File: src/rtl/itrace_dct_packer.sv
// itrace_dct_packer
//   Direct-compressed-trace packer for the OCI instruction-trace path.
//   Packs retired conditional-branch outcomes as 2-bit codes into a
//   30-bit (15-slot) buffer. Full or flushed buffers are handed to the
//   trace FIFO through a single-entry valid/ready frame slot.
//   Code map: 2'b10 = taken, 2'b01 = not taken, 2'b00 = empty slot.
//   Optional build macro ITRACE_DROP_COUNTER_EN adds a saturating
//   16-bit drop_count output next to the sticky overflow flag.
module itrace_dct_packer (
    input  logic        clk,
    input  logic        reset,
    input  logic        trace_en,
    input  logic        br_valid,
    input  logic        br_taken,
    input  logic        flush_req,
    input  logic        test_end_req,
    input  logic        frame_ready,
    output logic        frame_valid,
    output logic [29:0] frame_data,
    output logic [3:0]  frame_cnt,
    output logic [29:0] dct_buffer,
    output logic [3:0]  dct_count,
    output logic        test_ending,
    output logic        test_has_ended,
    output logic        overflow
`ifdef ITRACE_DROP_COUNTER_EN
    ,
    output logic [15:0] drop_count
`endif
);

    typedef enum logic [1:0] {
        ST_IDLE  = 2'd0,
        ST_DRAIN = 2'd1,
        ST_DONE  = 2'd2
    } te_state_t;

    te_state_t   state;
    te_state_t   state_nxt;

    logic        flush_pend;
    logic        ev;
    logic        append;
    logic        drop;
    logic        close;
    logic        slot_free;
    logic        load;
    logic        accept;
    logic [29:0] dct_buffer_nxt;
    logic [3:0]  dct_count_nxt;

    // Append/drop decision and frame close condition for this cycle
    always_comb begin
        ev             = br_valid & trace_en & (state == ST_IDLE);
        append         = ev & (dct_count != 4'd15);
        drop           = ev & (dct_count == 4'd15);
        dct_buffer_nxt = dct_buffer;
        dct_count_nxt  = dct_count;
        if (append) begin
            dct_buffer_nxt = {dct_buffer[27:0], (br_taken ? 2'b10 : 2'b01)};
            dct_count_nxt  = dct_count + 4'd1;
        end
        slot_free = ~frame_valid | frame_ready;
        accept    = frame_valid & frame_ready;
        close     = (dct_count_nxt == 4'd15) |
                    ((flush_req | flush_pend | test_ending) & (dct_count_nxt != 4'd0));
        load      = close & slot_free;
    end

    // Test-end sequencing: drain the buffer and frame slot, then stay done
    always_comb begin
        state_nxt      = state;
        test_ending    = 1'b0;
        test_has_ended = 1'b0;
        case (state)
            ST_IDLE: begin
                if (test_end_req) begin
                    state_nxt = ST_DRAIN;
                end
            end
            ST_DRAIN: begin
                test_ending = 1'b1;
                // Done once nothing is buffered, loading, or left unaccepted in the slot
                if ((dct_count == 4'd0) && !load && (!frame_valid || frame_ready)) begin
                    state_nxt = ST_DONE;
                end
            end
            ST_DONE: begin
                test_has_ended = 1'b1;
            end
            default: begin
                state_nxt = ST_IDLE;
            end
        endcase
    end

    // Test-end state register
    always_ff @(posedge clk) begin
        if (reset) begin
            state <= ST_IDLE;
        end else begin
            state <= state_nxt;
        end
    end

    // Packing buffer, frame slot and sticky flags
    always_ff @(posedge clk) begin
        if (reset) begin
            dct_buffer  <= '0;
            dct_count   <= '0;
            frame_valid <= 1'b0;
            frame_data  <= '0;
            frame_cnt   <= '0;
            flush_pend  <= 1'b0;
            overflow    <= 1'b0;
        end else begin
            if (drop) begin
                overflow <= 1'b1;
            end
            if (load) begin
                frame_data  <= dct_buffer_nxt;
                frame_cnt   <= dct_count_nxt;
                frame_valid <= 1'b1;
                dct_buffer  <= '0;
                dct_count   <= '0;
                flush_pend  <= 1'b0;
            end else begin
                dct_buffer <= dct_buffer_nxt;
                dct_count  <= dct_count_nxt;
                // Remember a flush that could not close because the slot was busy
                if (flush_req && (dct_count_nxt != 4'd0)) begin
                    flush_pend <= 1'b1;
                end
                if (accept) begin
                    frame_valid <= 1'b0;
                end
            end
        end
    end

`ifdef ITRACE_DROP_COUNTER_EN
    // Saturating count of dropped branch events
    always_ff @(posedge clk) begin
        if (reset) begin
            drop_count <= '0;
        end else if (drop && (drop_count != 16'hFFFF)) begin
            drop_count <= drop_count + 16'd1;
        end
    end
`endif

endmodule

File: config.mk
export PLATFORM = ihp-sg13g2
export DESIGN_NAME = itrace_dct_packer
export DESIGN_NICKNAME = d
export VERILOG_FILES = /design/src/rtl/itrace_dct_packer.sv
export SDC_FILE = /design/constraint.sdc
export NUM_CORES = 1
export LEC_CHECK = 0
export BUFFER_PORTS_ARGS = -buffer_cell sg13g2_buf_4
export CAP_MARGIN = 10
export CORE_ASPECT_RATIO = 1.75
export CORE_UTILIZATION = 36
export CTS_BUF_LIST = sg13g2_buf_16
export DETAILED_ROUTE_END_ITERATION = 8
export PLACE_DENSITY_LB_ADDON = 0.2
export SYNTH_ARGS = -nofsm -noshare
export SYNTH_HDL_FRONTEND = slang
export SYNTH_SLANG_ARGS = --single-unit
export TNS_END_PERCENT = 50
File: constraint.sdc
create_clock -name clk -period 1.3 [get_ports clk]
set_clock_uncertainty 0.05 [all_clocks]
set_input_delay 0.325 -clock clk [delete_from_list [all_inputs] [get_ports clk]]
set_output_delay 0.325 -clock clk [all_outputs]
set_load 0.005 [all_outputs]
# Yosys cells after proc, flatten, opt, wreduce, memory -nomap -nowiden
# Index checks and enable logic that the tools add are counted.
[word_totals] regBits=73 inputBits=8 output_inout_bits=72 wordCells=51
[op_classes] n_addsub=1 eq_ne=7 muxes=10 bitwise=13 n_reduce_logical=12
[op_table] cell="30-bit 2-to-1 mux" count=1
[op_table] cell="4-bit equality test, second input constant" count=2
[op_table] cell="1-bit AND" count=7
[op_table] cell="2-bit 2-to-1 mux" count=3
[op_table] cell="2-bit one-hot mux with 3 select lines" count=1
[op_table] cell="4-bit by 1-bit adder with 4-bit output, second input constant" count=1
[op_table] cell="4-bit zero test" count=1
[op_table] cell="1-bit 2-to-1 mux" count=4
[op_table] cell="4-bit 2-to-1 mux" count=1
[op_table] cell="2-bit != test, second input constant" count=2
[op_table] cell="4-bit != test, second input constant" count=1
[op_table] cell="1-bit OR" count=4
[op_table] cell="4-bit nonzero test" count=1
[op_table] cell="1-bit logical AND" count=3
[op_table] cell="3-bit AND reduction" count=1
[op_table] cell="2-bit by 1-bit equality test with 1-bit output, second input constant" count=1
[op_table] cell="2-bit equality test, second input constant" count=1
[op_table] cell="1-bit zero test" count=2
[op_table] cell="2-bit zero test" count=1
[op_table] cell="1-bit inverter" count=2
[op_table] cell="2-bit nonzero test" count=1
[op_table] cell="2-bit OR reduction" count=1
[op_table] cell="1-bit logical OR" count=1

# Depth between registers and ports, before layout
[logic_depth] word_depth=13 mapped_depth=7 ltp_nobuf=5

# Least setup slack after synthesis
# Ideal clock, no wire load.
[synth_timing] path_type="register -> register" from="register dct_count[0]" to="register frame_data[18]" t_arrival_ns=1.042 required_time_ns=1.124 path_slack_ns=0.082 path_stages_with_launch=8 n_path_buf=2 period_less_slack_ns=1.218 cell_sequence="dfrbpq_1 nand4_1 nand3_1 buf_1 buf_2 mux2_1 nor3_1 nor3_1"
[synth_via] elab_chain_len=7 elab_cells_between_ends=10
[synth_lines] item="start, declared" line="22" source="output logic [3:0] dct_count,"
[synth_lines] item="start signal, assigned" line="129" source="dct_count <= dct_count_nxt;"
[synth_lines] item="parallel branches: the longest is 7 deep, another holds 4-bit by 1-bit adder with 4-bit output"
[synth_lines] item="end signal, assigned" line="121" source="frame_data <= dct_buffer_nxt;"
[synth_lines] item="end, declared" line="19" source="output logic [29:0] frame_data,"
# Several ways; the timed one is not identified.
# A chain may end at the register's enable or synchronous reset.

# Worst setup path in the final report
[layout_timing] from="register dct_count[3]" to="register dct_count[1]"
[layout_via] elab_chain_len=8 elab_cells_between_ends=10
[layout_lines] item="parallel branches: the longest is 2 deep, another holds 4-bit by 1-bit adder with 4-bit output"
[layout_lines] item="4-bit 2-to-1 mux (*)" line="59" source="if (append) begin"
[layout_lines] item="4-bit nonzero test" line="66" source="((flush_req | flush_pend | test_ending) & (dct_count_nxt != 4'd0));"
[layout_lines] item="1-bit AND" line="66"
[layout_lines] item="1-bit OR" line="65" source="close = (dct_count_nxt == 4'd15) |"
[layout_lines] item="1-bit AND" line="67" source="load = close & slot_free;"
[layout_lines] item="2-bit OR reduction (no source line)"
# Mark *: on every way between the ends.

==> parameters.txt <==
Parameter                              Value

Drt
  Vias per cell    between 5 and 6
  First-pass iteration count of the detailed router    4
  Vias    2,850
  Metal3 wire length    ~5400 um
  Starting DRC count in detailed routing    121
  Detailed-routed wire length on Metal4    204 um
  WL per Instance    25.10 um
  Metal2 routed wirelength after detailed routing    7937 um
  Antenna-violating nets left    0
  Count of unresolved DRC violations after routing    0
  Final WL    13,530 um

Global route
  Pin count of the biggest net entering global routing    17
  Gr ovfl total    0
  Number of antenna violations at the first check in global routing    0
  First-pass GRT wire length    between 20,000 and 25,000 um
  Via count of the first global-routing pass    ~3,000
  All-Layer GR Usage    under 10%

Yosys
  Post-Syn Area per Cell    around 20 um^2
  Cell with the most instances after synthesis    dfrbpq_1
  Number of synthesized register bits    73
  Syn Inst Count    between 300 and 400
  Warnings from Yosys    1
  Commonest cells in the synthesized netlist    dfrbpq_1, nor3_1, a21oi_1
  Sequential-to-total area share from yosys stat    58.78%
  Distinct cell type count after synthesis    26
  Cell area after synthesis    6084 um^2
  Main area contributors after synthesis    dfrbpq_1, mux2_1, nor3_1
  Most common flop cell mapped by yosys    dfrbpq_1
  Proportion of netlist area held by the largest area contributor    58.78%
  Cell accounting for the most synthesized area    dfrbpq_1

Power and ir drop
  VDD IR-drop max    0.008138 V
  Seq pwr share    49.0%
  Power per unit of standard cell area    723.1 nW/um^2
  Internal Pwr Total    5556 uW
  Combinational Power Share    11.4%
  Share of total power in the clock network    roughly two fifths
  Sw Pwr    1155 uW
  Total Power    6712 uW
  Sw Ratio    between 15 and 20%
  Standby leakage power    around 0.54 uW

Worst hold path
  Hold Path Class    in2reg

Floorplan
  Chip height    207.0 um
  Die area    27,580 um^2
  Tap cell instance count    0
  I/O pin count    80
  Initial core utilization    36.53%
  Horizontal die dimension    between 100 and 150 um
  Placement row count    45
  Area of the core    16,660 um^2

Clock tree
  TritonCTS Sinks    73
  Number of CTS-inserted buffers    17
  Number of buffers inserted for hold repair after clock tree synthesis    0
  Number of levels in the clock H-tree    4
  Clock root cell    buf_16
  Clk slew on worst S/H paths    0.02 ns
  Clock latency of the later-clocked register in the worst-skew pair    0.22 ns
  Max Root-Sink Buffers    2
  TritonCTS clock tree    done

Setup path
  Library cell contributing the largest single delay on the critical path    dfrbpq_2
  Startpoint kind of the worst setup timing path    register
  Maximum fanout along the worst path    7
  Series of cell instances along the critical path    nor4_2 > a21o_1 > nand4_1 > buf_2 > a21oi_2 > buf_8 > buf_1 > and3_1
  Category of the most critical setup path    reg2reg
  Type of element capturing the critical path    register
  Critical path's largest stage delay    roughly 0.20 ns
  CP arrival    roughly 1.4 ns
  Required @ worst endpoint    1.35 ns

Status
  Violated checks    max-fanout violations, negative setup slack
  Result of the run    complete, but fails checks

Flow run
  Number of max-capacitance violations reported    0

Layout
  Final nets    around 540
  Utilization after layout    55.73%
  Layout cell share with drive strength beyond 1    27.46%
  Diode count    0
  Relative area change from synthesis to final layout    52.58%

STA
  Max Transition Viols Final    0
  Fmax    0.7691 GHz
  Slew margin rel.    93.16%
  Measured slew at the worst slew-check pin    0.1714 ns
  Min setup slack post-route    -0.0002341 ns
  Worst hold margin    0.2204 ns
  Number of endpoints with negative hold slack in the final report    0
  Final number of setup-violating endpoints    1
  Max-fanout violation count    1
  Final critical delay including setup and external delays    1.300 ns
  Final worst path period share    100.0%
  Total negative slack    -0.0002341 ns
  Setup repair after global routing missed its margin    true

Placement
  Port Buf Inserts    79
  Final GP Congestion    0.4881
  HPWL after DPL    10,790 um
[sequential cells by signal (all words and copies together), names as in the netlist]
signal and cells:
dct_buffer 30, dct_count 4, flush_pend 1, overflow 1, frame_valid 1, state 2, frame_data 30, frame_cnt 4
[logic make-up after synthesis]
family / after synthesis / share of synthesized area, %
multiplexers: 31 / 9.245
AO/OA/AOI/OAI: 47 / 7.277
flip-flops: 73 / 58.78
AND/OR/NAND/NOR: 128 / 19.74
buffers and inverters: 31 / 4.831
other: 1 / 0.1193
[cell type report]
cell class	count	area, um^2
Timing Repair Buffer	160	2068
Clock buffer	17	771.1
Inverter	3	16.33
Sequential cell	73	3580
Tie cell	73	529.8
Fill cell	901	7374
Multi-Input combinational cell	206	2279
Clock inverter	7	38.10
[what timing repair did]
item	4_1_cts	5_1_grt
setup buffers	1	2
gates resized for setup	2	24
setup endpoints to repair	49	61
pin swaps	2	7
[per-stage QoR]
step,area (um^2),std cells,worst slack (ns)
after floorplan,6606,383,0.08247
after global placement,8259,512,-0.1643
after detailed placement,8259,512,-0.1670
after CTS,9087,537,0.001801
after global routing,9282,539,-0.07233
final,9282,539,-0.0002341
[cells in the final DEF, fill, tap and decap left out, drive strengths merged]
cell type	instances
a21o	3
nand3	2
and4	2
buf	177
o21ai	4
and2	33
nor2b	2
a21oi	40
nand2	1
nand4	4
tiehi	73
nor2	8
or4	1
nand2b	8
nor4	4
mux2	31
inv	10
nor3	59
and3	3
dfrbpq	73
nand3b	1
[power groups by stage]
stage / Sequential (uW) / Clock, uW / Combinational [uW]
floorplan: 3300 / 0 / 349
global placement: 3310 / 0 / 695
detailed placement: 3310 / 0 / 704
CTS: 3290 / 2700 / 712
global route: 3300 / 2780 / 836
finish: 3290 / 2660 / 762
[path summary, 6_finish.rpt]
path	start	end	slack, ns	depth (start not counted)
hold reg to reg	flush_pend$_SDFFE_PP0P_	flush_pend$_SDFFE_PP0P_	0.24	2
setup reg to reg	dct_count[3]$_SDFF_PP0_	dct_count[1]$_SDFF_PP0_	-0.0002	8
hold / removal	reset	frame_valid$_SDFFE_PP0P_	0.22	2
setup / recovery	dct_count[3]$_SDFF_PP0_	dct_count[1]$_SDFF_PP0_	-0.0002	8
[metal layers]
| layer | vias to the layer above | share of wire [%] | track usage, % |
|---|---|---|---|
| Metal3 | 41 | 40 | 9.546 |
| Metal2 | 1272 | 59 | 19.40 |
| Metal1 | 1537 | - | - |
| Metal5 | - | 0 | 0 |
| Metal4 | 0 | 1.5 | 0.1529 |
[critical path, delay by kind of cell (launching register included)]
family / cells / cell delay, ns
flip-flops: 1 / 0.20
AND/OR/NAND/NOR: 3 / 0.37
AO/OA/AOI/OAI: 2 / 0.25
buffers and inverters: 3 / 0.31
Power figures use the tool's default switching activity.
